### config.mk
export PLATFORM = asap7
export DESIGN_NAME = pipeline_ctrl
export DESIGN_NICKNAME = d
export VERILOG_FILES = /design/src/rtl/pipeline_ctrl.sv
export SDC_FILE = /design/constraint.sdc
export NUM_CORES = 1
export LEC_CHECK = 0
export ABC_AREA = 0
export BUFFER_PORTS_ARGS = -buffer_cell BUFx4_ASAP7_75t_R
export CAP_MARGIN = 20
export CORE_MARGIN = 1
export CORE_UTILIZATION = 40
export CORNER = BC
export CTS_CLUSTER_DIAMETER = 40
export DETAILED_ROUTE_END_ITERATION = 10
export PLACE_DENSITY = 0.62
export SLEW_MARGIN = 20
export SYNTH_ARGS = -nofsm -noshare
export SYNTH_HDL_FRONTEND = slang
export SYNTH_SLANG_ARGS = --single-unit
### constraint.sdc
# times in ps, capacitances in fF
create_clock -name clk -period 700 [get_ports clk]
set_input_delay 70 -clock clk [delete_from_list [all_inputs] [get_ports clk]]
set_output_delay 70 -clock clk [all_outputs]
set_load 2 [all_outputs]
### src/rtl/pipeline_ctrl.sv
// pipeline_ctrl: stall/flush/halt sequencer for the 5-stage pipeline, with saturating perf counters.
module pipeline_ctrl #(
  parameter int DRAIN_CYCLES = 3,
  parameter int CNT_W        = 32
) (
  input  logic             clk,
  input  logic             rst,
  input  logic             MemRead_id_ex,
  input  logic [4:0]       rt_id_ex,
  input  logic [4:0]       rs_id,
  input  logic [4:0]       rt_id,
  input  logic             uses_rs_id,
  input  logic             uses_rt_id,
  input  logic             pc_bj_ex,
  input  logic             halt_ex,
  input  logic             resume,
  output logic             pc_en,
  output logic             if_id_en,
  output logic             if_id_flush,
  output logic             id_ex_flush,
  output logic             halted,
  output logic [CNT_W-1:0] cycle_cnt,
  output logic [CNT_W-1:0] stall_cnt,
  output logic [CNT_W-1:0] flush_cnt
);
  typedef enum logic [1:0] {RUN, DRAIN, HALTED} state_e;
  localparam int DW = DRAIN_CYCLES > 1 ? $clog2(DRAIN_CYCLES) : 1;
  state_e           state_q, state_d;
  logic [DW-1:0]    drain_q, drain_d;
  logic [CNT_W-1:0] cycle_q, stall_q, flush_q;
  logic             run, lu, do_halt, do_bj, do_lu;
  assign run = state_q == RUN;
  assign lu = MemRead_id_ex & (rt_id_ex != 5'd0) &
              ((uses_rs_id & (rs_id == rt_id_ex)) | (uses_rt_id & (rt_id == rt_id_ex)));
  // Priority: halt beats branch/jump, which beats load-use (a stall on the wrong path is moot).
  assign do_halt = run & halt_ex;
  assign do_bj   = run & ~halt_ex & pc_bj_ex;
  assign do_lu   = run & ~halt_ex & ~pc_bj_ex & lu;
  always_comb begin
    pc_en       = run & ~do_halt & ~do_lu;
    if_id_en    = run & ~do_halt & ~do_lu;
    if_id_flush = ~run | do_halt | do_bj;
    id_ex_flush = ~run | do_halt | do_bj | do_lu;
    halted      = state_q == HALTED;
    state_d     = do_halt ? DRAIN :
                  (state_q == DRAIN && drain_q == '0) ? HALTED :
                  (state_q == HALTED && resume) ? RUN : state_q;
    drain_d     = do_halt ? DW'(DRAIN_CYCLES - 1) :
                  (state_q == DRAIN && drain_q != '0) ? drain_q - DW'(1) : drain_q;
  end
  always_ff @(posedge clk) begin
    if (rst) begin
      state_q <= RUN;
      drain_q <= '0;
      cycle_q <= '0;
      stall_q <= '0;
      flush_q <= '0;
    end else begin
      state_q <= state_d;
      drain_q <= drain_d;
      if (state_q != HALTED && cycle_q != '1) cycle_q <= cycle_q + CNT_W'(1);
      if (do_lu && stall_q != '1) stall_q <= stall_q + CNT_W'(1);
      if (do_bj && flush_q != '1) flush_q <= flush_q + CNT_W'(1);
    end
  end
  assign cycle_cnt = cycle_q;
  assign stall_cnt = stall_q;
  assign flush_cnt = flush_q;
endmodule
==> run_results.csv, run 1 <==
group,metric,value,unit
pwr,ir_drop,1170,uV
placed_design,place_inst,831,
placed_design,dp_hpwl,1240,um
die,dieHeight,16.0,um
cells_and_area,final_area,93.6,um2
worst_setup_path,critical_path.max_fanout,15,
worst_setup_path,slowest_stage,"DFFHQNx1",
clock_tree,cts.sinks,100,
worst_setup_path,arrival,289,ps
worst_hold_path,hold_path_class,"reg2reg",
sta,worst_slack,341,ps
synthesis,synth_fp_nets,657,
cells_and_area,n_antenna_cell,0,
worst_setup_path,r2r_cells,6,
worst_setup_path,critPathLaunch,"state_q[1]$_SDFFE_PP0P_",
synthesis,ys_ff_latch,100,
clock_tree,cts-buffers-inserted,9,
synthesis,synth_warnings,1,
clock_tree,clk_path_buf_depth,2,
die,pin_count,124,
worst_hold_path,min_to,"flush_cnt[8]$_SDFFE_PP0P_",
cells_and_area,utilization,48.8,%
routing,routed_via_density,6.91,
sta,setup_tns,0,ps
die,die-area,256,um2
routing,wl_m2,676,um
cells_and_area,layout.nets,763,
die,rows,51,
worst_setup_path,cp_cell_sequence,"INVx1 > OR4x1 > NOR2x1 > NAND2x1 > AND4x1 > BUFx4",
routing,antenna_left,0,
routing,wirelength,1650,um
sta,clock_skew,4.55,ps
synthesis,synth_cell_types,35,
die,chipWidth,16.0,um
sta,hold_violations,0,
routing,drtIter0Drc,121,
run_status,run_status,"finished, final reports clean",
worst_setup_path,r2r-end,"stall_cnt[6]$_SDFFE_PP0P_",
sta,fin_crit,359,ps
routing,dr_wl_m3,784,um
clock_tree,cts_setup_buffers,0,
clock_tree,cts_max_level,3,
worst_hold_path,worstHoldPathCells,1,
sta,setup_viol,0,
synthesis,postSynthAreaPerCell,0.124,um2
worst_setup_path,cp-end-kind,"output pin",
worst_setup_path,r2r_slack,400,ps
clock_tree,root_buffer,"BUFx4",
sta,rsz0062_at_grt,"false",
clock_tree,cts_tree,"done",
worst_setup_path,required,630,ps
synthesis,syn_area,78.5,um2
pwr,p_total,390,uW
global_routing,grt_pass1_wl,2690,um
placed_design,dp_slack,362,ps
routing,vias,5840,
clock_tree,hold_buffers,0,
sta,fmax,2.79,GHz
sta,timing.hold.ws,38.9,ps
worst_setup_path,critPathLaunchType,"flop",
clock_tree,clk-insertion-delay-late,50,ps
global_routing,track_usage,7.86,%
pwr,p_leak,61.4,nW
sta,timing.slew.headroom,35.6,%
routing,remaining_drc_errors,0,
global_routing,grt_max_degree,77,
die,core,192,um2
sta,period_share,51.3,%
cells_and_area,area_growth,19.3,%
die,start_util,40.9,%
placed_design,place_area,91.8,um2
routing,wl_per_cell,1.95,um
cells_and_area,final_cells,845,
placed_design,numPortBuffers,123,
routing,first_pass_iters,4,
run,maxCapViolations,0,
clock_tree,postCtsResizedCells,0,
worst_setup_path,critPathKind,"reg2out",
synthesis,syn_inst,634,
worst_setup_path,critPathMaxStageDelay,57,ps
synthesis,seq_area_frac_synth,37.2,%
cells_and_area,drive_gt1_share,33.8,%
clock_tree,cts.clk_slew.worst_paths,22,ps
global_routing,first_global_vias,5598,
global_routing,overflow,0,
sta,maxSlewViolCount,0,
pwr,power_density,4170,mW/mm2
routing,m4_length,135,um
worst_hold_path,worstHoldStart,"flush_cnt[8]$_SDFFE_PP0P_",
sta,max_slew.worst_pin.slew,206,ps
worst_setup_path,r2r-start,"stall_cnt[7]$_SDFFE_PP0P_",
placed_design,gp_congestion,0.565,
worst max path at each step:
stage,endpoint,slack (ps),cells past startpoint
global placement,pc_en,366,7
CTS,if_id_en,340,6
global route,pc_en,325,6
finish,if_id_en,341,6
detailed placement,if_id_en,362,7
floorplan,pc_en,386,8
cell usage after synthesis, drive strengths merged:
master | count | share of area [%]
OA21 | 13 | 1.7
NOR2 | 23 | 2.6
AND4 | 15 | 2.0
AOI21 | 20 | 3.0
OR4 | 36 | 4.8
OR2 | 16 | 1.9
AO32 | 1 | 0.15
BUF | 28 | 2.8
AND2 | 30 | 3.3
INV | 112 | 6.2
AOI211 | 5 | 1.1
OA211 | 13 | 1.9
DFFHQN | 100 | 37
AND5 | 4 | 0.59
AND3 | 49 | 5.5
AO31 | 2 | 0.59
XNOR2 | 31 | 6.4
NAND3 | 5 | 1.0
AOI22 | 1 | 0.19
AOI221 | 2 | 0.52
NOR3 | 7 | 1.4
OAI21 | 23 | 3.4
NAND2 | 20 | 2.3
OR5 | 14 | 2.1
AO21 | 25 | 2.8
OA22 | 1 | 0.19
OR3 | 38 | 4.3
flip-flops by register name, summed over array words and instances, names as in the netlist:
register   flops
cycle_cnt     32
state_q        2
flush_cnt     32
stall_cnt     32
drain_q        2
logic make-up (layout without fill, tap and decap cells):
logic type / Yosys count / in the layout / synth area share (%)
buffers and inverters: 140 / 249 / 9.09
flip-flops: 100 / 100 / 37.2
XOR/XNOR: 31 / 31 / 6.41
AND/OR/NAND/NOR: 257 / 257 / 31.8
AO/OA/AOI/OAI: 106 / 106 / 15.6
cells in the final DEF, fill, tap and decap left out, types with 23 or more instances in the layout:
cell type	synthesis	final
AND2x2	30	30
NOR2x1	23	23
INVx1	112	111
OR4x1	29	29
XNOR2x2	27	27
BUFx4	0	132
DFFHQNx1	100	100
OAI21x1	23	23
OR3x1	35	35
AND3x1	49	49
AO21x1	25	25
critical path: cells and delay by family (launching register included):
family	cells	cell delay, ps
buf+inv	2	41
flops	1	57
simple gates	4	136
power breakdown:
group          internal [mW]  switching (mW)  total [mW]
Sequential             0.217         0.00330       0.220
Clock                 0.0634          0.0740       0.137
Combinational         0.0172          0.0155      0.0328
Total                  0.297          0.0929       0.390
metal layers:
layer / share of wire [%] / vias to the layer above / global-route usage (%)
M7: 0 / - / 0
M6: 0 / 0 / 0
M5: 3.1 / 0 / 2.39
M4: 8.2 / 76 / 2.71
M3: 48 / 312 / 15.6
M2: 41 / 3092 / 17.6
M1: - / 2360 / -
area by class of cell:
class | count | area (um2)
Tap cell | 102 | 2.97
Inverter | 112 | 4.91
Multi-Input combinational cell | 394 | 42.2
Clock inverter | 2 | 0.190
Sequential cell | 100 | 29.2
Clock buffer | 12 | 1.66
Timing Repair Buffer | 123 | 12.6
Fill cell | 971 | 98.2
No activity file was read; power rests on OpenSTA's default activity.
==> run 2, diff against run 1 <==
- ABC_AREA: 0 -> 1
- PLACE_DENSITY: 0.62 -> 0.6
- clock period: 700 -> 335 ps (I/O delays scaled with it)
==> run_results.csv, run 2 <==
group,metric,value,unit
sta,fin_crit,263,ps
die,rows,59,
clock_tree,root_buffer,"BUFx4",
synthesis,synth_cell_types,32,
clock_tree,cts_max_level,3,
synthesis,synth_async_sr_flop_share,0,%
sta,setup_viol,0,
worst_setup_path,cp-end-kind,"flop",
cells_and_area,fill_cells,1396,
cells_and_area,layout_common_cells,"NAND2x1, BUFx4, INVx1, NOR2x1, DFFHQNx1",
synthesis,synthSimpleGateAreaFrac,38.5,%
global_routing,track_usage,7.52,%
worst_setup_path,required,382,ps
worst_setup_path,r2r_cells,8,
die,core,258,um2
routing,highest_layer,"M5",
synthesis,seq_area_frac_synth,27.6,%
clock_tree,hold_buffers,0,
routing,wl_per_cell,1.83,um
clock_tree,cts.clk_slew.worst_paths,24,ps
cells_and_area,area_growth,14.8,%
sta,fmax,3.80,GHz
placed_design,dp_hpwl,1570,um
sta,hold_violations,0,
placed_design,gp_congestion,0.535,
worst_setup_path,slowest_stage,"DFFHQNx1",
pwr,p_leak,75.4,nW
worst_setup_path,crit_top_cell,"NOR3x1",
clock_tree,postCtsResizedCells,0,
worst_setup_path,critPathTopFamily,"simple AND/OR/NAND/NOR gates",
synthesis,synthTopCellsByArea,"DFFHQNx1, NAND2x1, NOR2x1",
global_routing,first_global_vias,6807,
synthesis,synth_top_area_share,27.6,%
routing,routed_via_density,6.28,
pwr,p_total,865,uW
sta,setup_tns,0,ps
worst_setup_path,r2r-start,"cycle_cnt[4]$_SDFFE_PP0P_",
sta,maxSlewViolCount,0,
pwr,power_density,7140,mW/mm2
worst_setup_path,critPathMaxStageDelay,56,ps
die,die-area,333,um2
sta,max_slew.worst_pin.slew,135,ps
routing,remaining_drc_errors,0,
synthesis,synth_compound_area_share,17.0,%
placed_design,numPortBuffers,123,
sta,clock_skew,4.46,ps
worst_setup_path,path_buf_inv,1,
routing,wl_m2,906,um
worst_setup_path,r2r_slack,72,ps
synthesis,yosys.cell_count.top_type,"NAND2x1",
synthesis,yosys.area_share.xor_xnor,8.05,%
synthesis,synth_comb_area_leader,"simple AND/OR/NAND/NOR gates",
routing,dr_wl_m3,964,um
die,pin_count,124,
synthesis,synth.top_cells.by_count,"NAND2x1, INVx1, NOR2x1, DFFHQNx1, AOI21x1",
worst_setup_path,cp_cell_sequence,"NOR3x1 > NAND3x2 > NOR3x1 > NAND2x2 > NOR2x1 > BUFx3 > OAI21x1 > AOI21x1",
synthesis,synthAdderAreaFrac,0,%
worst_setup_path,critPathKind,"reg2reg",
cells_and_area,n_antenna_cell,0,
routing,vias,7037,
clock_tree,cts_setup_buffers,0,
synthesis,ys_ff_latch,100,
synthesis,synth_fp_nets,910,
global_routing,grt_max_degree,36,
die,dieHeight,18.2,um
routing,m4_length,122,um
cells_and_area,layout_commonest_cell,"NAND2x1",
worst_hold_path,worstHoldPathCells,3,
run,maxCapViolations,0,
routing,wirelength,2050,um
routing,first_pass_iters,3,
clock_tree,clk-insertion-delay-late,51,ps
sta,timing.slew.headroom,57.9,%
synthesis,syn_inst,887,
pwr,ir_drop,3490,uV
synthesis,yosys.area.top_type,"DFFHQNx1",
synthesis,ys.flop_type,"DFFHQNx1",
synthesis,syn_area,106,um2
clock_tree,cts.sinks,100,
clock_tree,clk_path_buf_depth,2,
worst_setup_path,critical_path.max_fanout,12,
worst_setup_path,critPathLaunchType,"flop",
sta,rsz0062_at_grt,"false",
worst_hold_path,hold_path_class,"in2reg",
synthesis,synth_warnings,1,
routing,antenna_left,0,
die,start_util,40.9,%
worst_hold_path,worstHoldStart,"resume",
worst_setup_path,r2r-end,"cycle_cnt[13]$_SDFFE_PP0P_",
run_status,run_status,"finished, final reports clean",
global_routing,grt_pass1_wl,3320,um
routing,drtIter0Drc,102,
global_routing,overflow,0,
sta,period_share,78.6,%
cells_and_area,layout.nets,1020,
worst_hold_path,min_to,"state_q[1]$_SDFFE_PP0P_",
die,chipWidth,18.2,um
worst_setup_path,arrival,310,ps
clock_tree,cts-buffers-inserted,9,
cells_and_area,drive_gt1_share,27.1,%
synthesis,postSynthAreaPerCell,0.119,um2
clock_tree,cts_tree,"done",
[run 2: cell count changes after synthesis, moves of 14 or more]
cell and change:
XOR2x2 +52, NOR2x1 +106, OR3x1 -34, NAND2x1 +121
AND3x1 -14, XNOR2x2 -26, OAI21x1 +22, NAND3x1 +18
OR4x1 -25, AOI21x1 +57, INVx1 +17, NOR3x1 +16
[run 2: per-layer routing]
metal,vias to the layer above,GRT usage (%)
M5,0,1.86
M4,75,2.19
M6,0,0
M1,2981,-
M3,265,14.7
M2,3716,17.9
M7,-,0
[run 2: worst max-delay path by stage]
stage                                   start  cells after the start                          to  slack [ps]
floorplan           stall_cnt[0]$_SDFFE_PP0P_                     10  stall_cnt[27]$_SDFFE_PP0P_         121
global placement    cycle_cnt[4]$_SDFFE_PP0P_                      8  cycle_cnt[17]$_SDFFE_PP0P_          72
detailed placement  cycle_cnt[4]$_SDFFE_PP0P_                      8  cycle_cnt[16]$_SDFFE_PP0P_          69
CTS                   state_q[1]$_SDFFE_PP0P_                      6                    if_id_en          69
global route        cycle_cnt[4]$_SDFFE_PP0P_                      8  cycle_cnt[13]$_SDFFE_PP0P_          59
finish              cycle_cnt[4]$_SDFFE_PP0P_                      8  cycle_cnt[13]$_SDFFE_PP0P_          72
[run 2: tightest hold or removal path, stage by stage]
cell	delay (ps)
BUFx4	15
AOI21x1	6
OA21x2	16
[run 2: power breakdown]
part / leakage [nW] / internal, mW / switching (mW) / total (mW)
clock network: 1.73 / 0.142 / 0.168 / 0.310
logic: 57.2 / 0.0453 / 0.0493 / 0.0947
registers: 16.5 / 0.453 / 0.00724 / 0.461
[run 2: kinds of logic (layout without fill, tap and decap cells)]
| logic type | count (synthesis) | count (layout) |
|---|---|---|
| xor gates and xnor gates | 53 | 53 |
| and+or+nand+nor | 406 | 406 |
| DFF | 100 | 100 |
| buffers and inverters | 169 | 284 |
| AOI/OAI and AO/OA | 159 | 159 |
[run 2: area by class of cell]
type	instances	area, um2	share of cell area, %
inverter	138	6.20	5.11
clock buffer	13	1.78	1.47
clock inverter	3	0.292	0.241
sequential	100	29.2	24.1
multi-input combinational	618	67.0	55.3
timing repair buffer	130	13.3	11.0
tap	118	3.44	2.84
[run 2: metrics by stage]
| step | area, um2 | worst slack, ps | instances | utilization, % | hold slack [ps] |
|---|---|---|---|---|---|
| 6_report | 121 | 71.8 | 1120 | 47.0 | 7.96 |
| 5_1_grt | 121 | 59.1 | 1120 | 47.0 | 3.70 |
| 4_1_cts | 121 | 69.2 | 1120 | 47.0 | 5.13 |
| 3_5_place_dp | 119 | 68.7 | 1104 | 46.2 | 39.4 |
| 3_3_place_gp | 119 | 71.8 | 1104 | 46.2 | 39.3 |
| 2_1_floorplan | 106 | 121 | 887 | - | 37.3 |
==> run 3, diff against run 2 <==
- PLACE_DENSITY: 0.6 -> 0.62
- clock period: 335 -> 240 ps (I/O delays scaled with it)
==> run_results.csv, run 3 (same netlist as run 2, synthesis figures left out) <==
group,metric,value,unit
run,maxCapViolations,0,
sta,setup_tns,0,ps
worst_setup_path,critical_path.max_fanout,4,
worst_hold_path,worstHoldPathCells,3,
clock_tree,cts.clk_slew.worst_paths,23,ps
clock_tree,cts-buffers-inserted,9,
sta,timing.slew.headroom,61.3,%
placed_design,numPortBuffers,123,
worst_setup_path,critPathLaunchType,"flop",
placed_design,place_area,122,um2
pwr,ir_drop,6210,uV
worst_hold_path,hold_path_class,"in2reg",
die,core,258,um2
clock_tree,clk_path_buf_depth,2,
cells_and_area,area_growth,17.9,%
die,chipWidth,18.2,um
run_status,run_status,"finished, final reports clean",
worst_setup_path,r2r_cells,9,
sta,hold_violations,0,
worst_hold_path,worstHoldStart,"rst",
routing,routed_via_density,6.32,
die,pin_count,124,
routing,vias,7263,
clock_tree,cts.sinks,100,
worst_setup_path,critPathKind,"reg2reg",
sta,worst_slack,8.61,ps
sta,rsz0062_at_grt,"false",
pwr,p_leak,80.3,nW
sta,period_share,96.4,%
die,die-area,333,um2
cells_and_area,layout_commonest_cell,"NAND2x1",
worst_setup_path,required,278,ps
cells_and_area,final_area,124,um2
sta,clock_skew,5.55,ps
global_routing,grt_max_degree,33,
die,start_util,40.9,%
worst_setup_path,critPathLaunch,"cycle_cnt[0]$_SDFFE_PP0P_",
cells_and_area,layout_common_cells,"NAND2x1, BUFx4, INVx1, NOR2x1, DFFHQNx1",
sta,fmax,4.32,GHz
global_routing,grt_pass1_wl,3410,um
sta,max_slew.worst_pin.slew,124,ps
routing,antenna_left,0,
cells_and_area,final_cells,1149,
sta,fin_crit,231,ps
worst_setup_path,r2r_slack,9,ps
sta,maxSlewViolCount,0,
pwr,p_total,1.22,mW
placed_design,gp_congestion,0.548,
pwr,power_density,9840,mW/mm2
global_routing,track_usage,7.67,%
worst_setup_path,arrival,269,ps
routing,remaining_drc_errors,0,
clock_tree,clk-insertion-delay-late,52,ps
clock_tree,root_buffer,"BUFx4",
cells_and_area,drive_gt1_share,29.4,%
global_routing,overflow,0,
routing,wl_per_cell,1.82,um
cells_and_area,layout.nets,1049,
clock_tree,cts_tree,"done",
worst_setup_path,cp-end-kind,"flop",
global_routing,first_global_vias,7000,
routing,first_pass_iters,4,
cells_and_area,n_antenna_cell,0,
sta,setup_viol,0,
cells_and_area,fill_cells,1453,
placed_design,place_inst,1130,
routing,dr_wl_m3,995,um
routing,wirelength,2090,um
placed_design,dp_slack,13.5,ps
worst_setup_path,r2r-start,"cycle_cnt[0]$_SDFFE_PP0P_",
clock_tree,cts_max_level,3,
routing,wl_m2,907,um
routing,drtIter0Drc,71,
die,dieHeight,18.2,um
routing,m4_length,121,um
placed_design,dp_hpwl,1640,um
die,rows,59,
run 3: cell types whose count changed in the layout (fill, tap and decap cells not counted), moves of 2 or more:
cell,delta
BUFx3,+20
BUFx6f,+6
BUFx2,+2
BUFx12,+3
run 3: per-stage QoR:
step	hold WS, ps	utilization, %
floorplan	35.3	-
global placement	38.8	47.2
detailed placement	38.6	47.2
CTS	0.619	48.2
global route	0.545	48.2
finish	2.97	48.2
run 3: cell type report:
class                           instances  area, um2  share of cell area (%)
Clock buffer                           14       1.92                    1.55
Timing Repair Buffer                  159       16.2                    13.0
Inverter                              138       6.20                    4.98
Tap cell                              118       3.44                    2.77
Sequential cell                       100       29.2                    23.5
Multi-Input combinational cell        618       67.0                    53.9
Clock inverter                          2      0.437                   0.352
run 3: layer usage:
metal / part of all wire (%) / global-route usage (%) / up-vias
M1: - / - / 3039
M2: 43 / 18.3 / 3882
M3: 48 / 15.0 / 261
M4: 5.8 / 2.16 / 81
M5: 3.1 / 1.94 / 0
M6: 0 / 0 / 0
M7: 0 / 0 / -
run 3: critical path, cell delays in order, from the launching register on:
cell and delay, ps:
DFFHQNx1 52, NOR2x1 22, NAND2x1 19, NOR2x1 19, NAND2x1 26, NOR2x1 24, NAND2x1 13, XOR2x2 26
NAND2x1 7, AOI21x1 9
run 3: path summary, 6_finish.rpt:
kind	end
max	cycle_cnt[25]$_SDFFE_PP0P_
min	flush_cnt[1]$_SDFFE_PP0P_
max reg2reg	cycle_cnt[25]$_SDFFE_PP0P_
min reg2reg	flush_cnt[31]$_SDFFE_PP0P_
run 3: report_power, final:
| group | switching [mW] | total, mW | internal, mW |
|---|---|---|---|
| Clock | 0.229 | 0.444 | 0.216 |
| Combinational | 0.0706 | 0.137 | 0.0664 |
| Sequential | 0.00959 | 0.643 | 0.633 |
run 3: repair_timing:
item / CTS / global route
pin swaps: 1 / 0
hold buffers: 2 / 0
resized for setup: 4 / 1
setup buffers: 2 / 0
setup endpoints to repair: 4 / 1
gates cloned: 0 / 0
hold endpoints to repair: 4 / 0
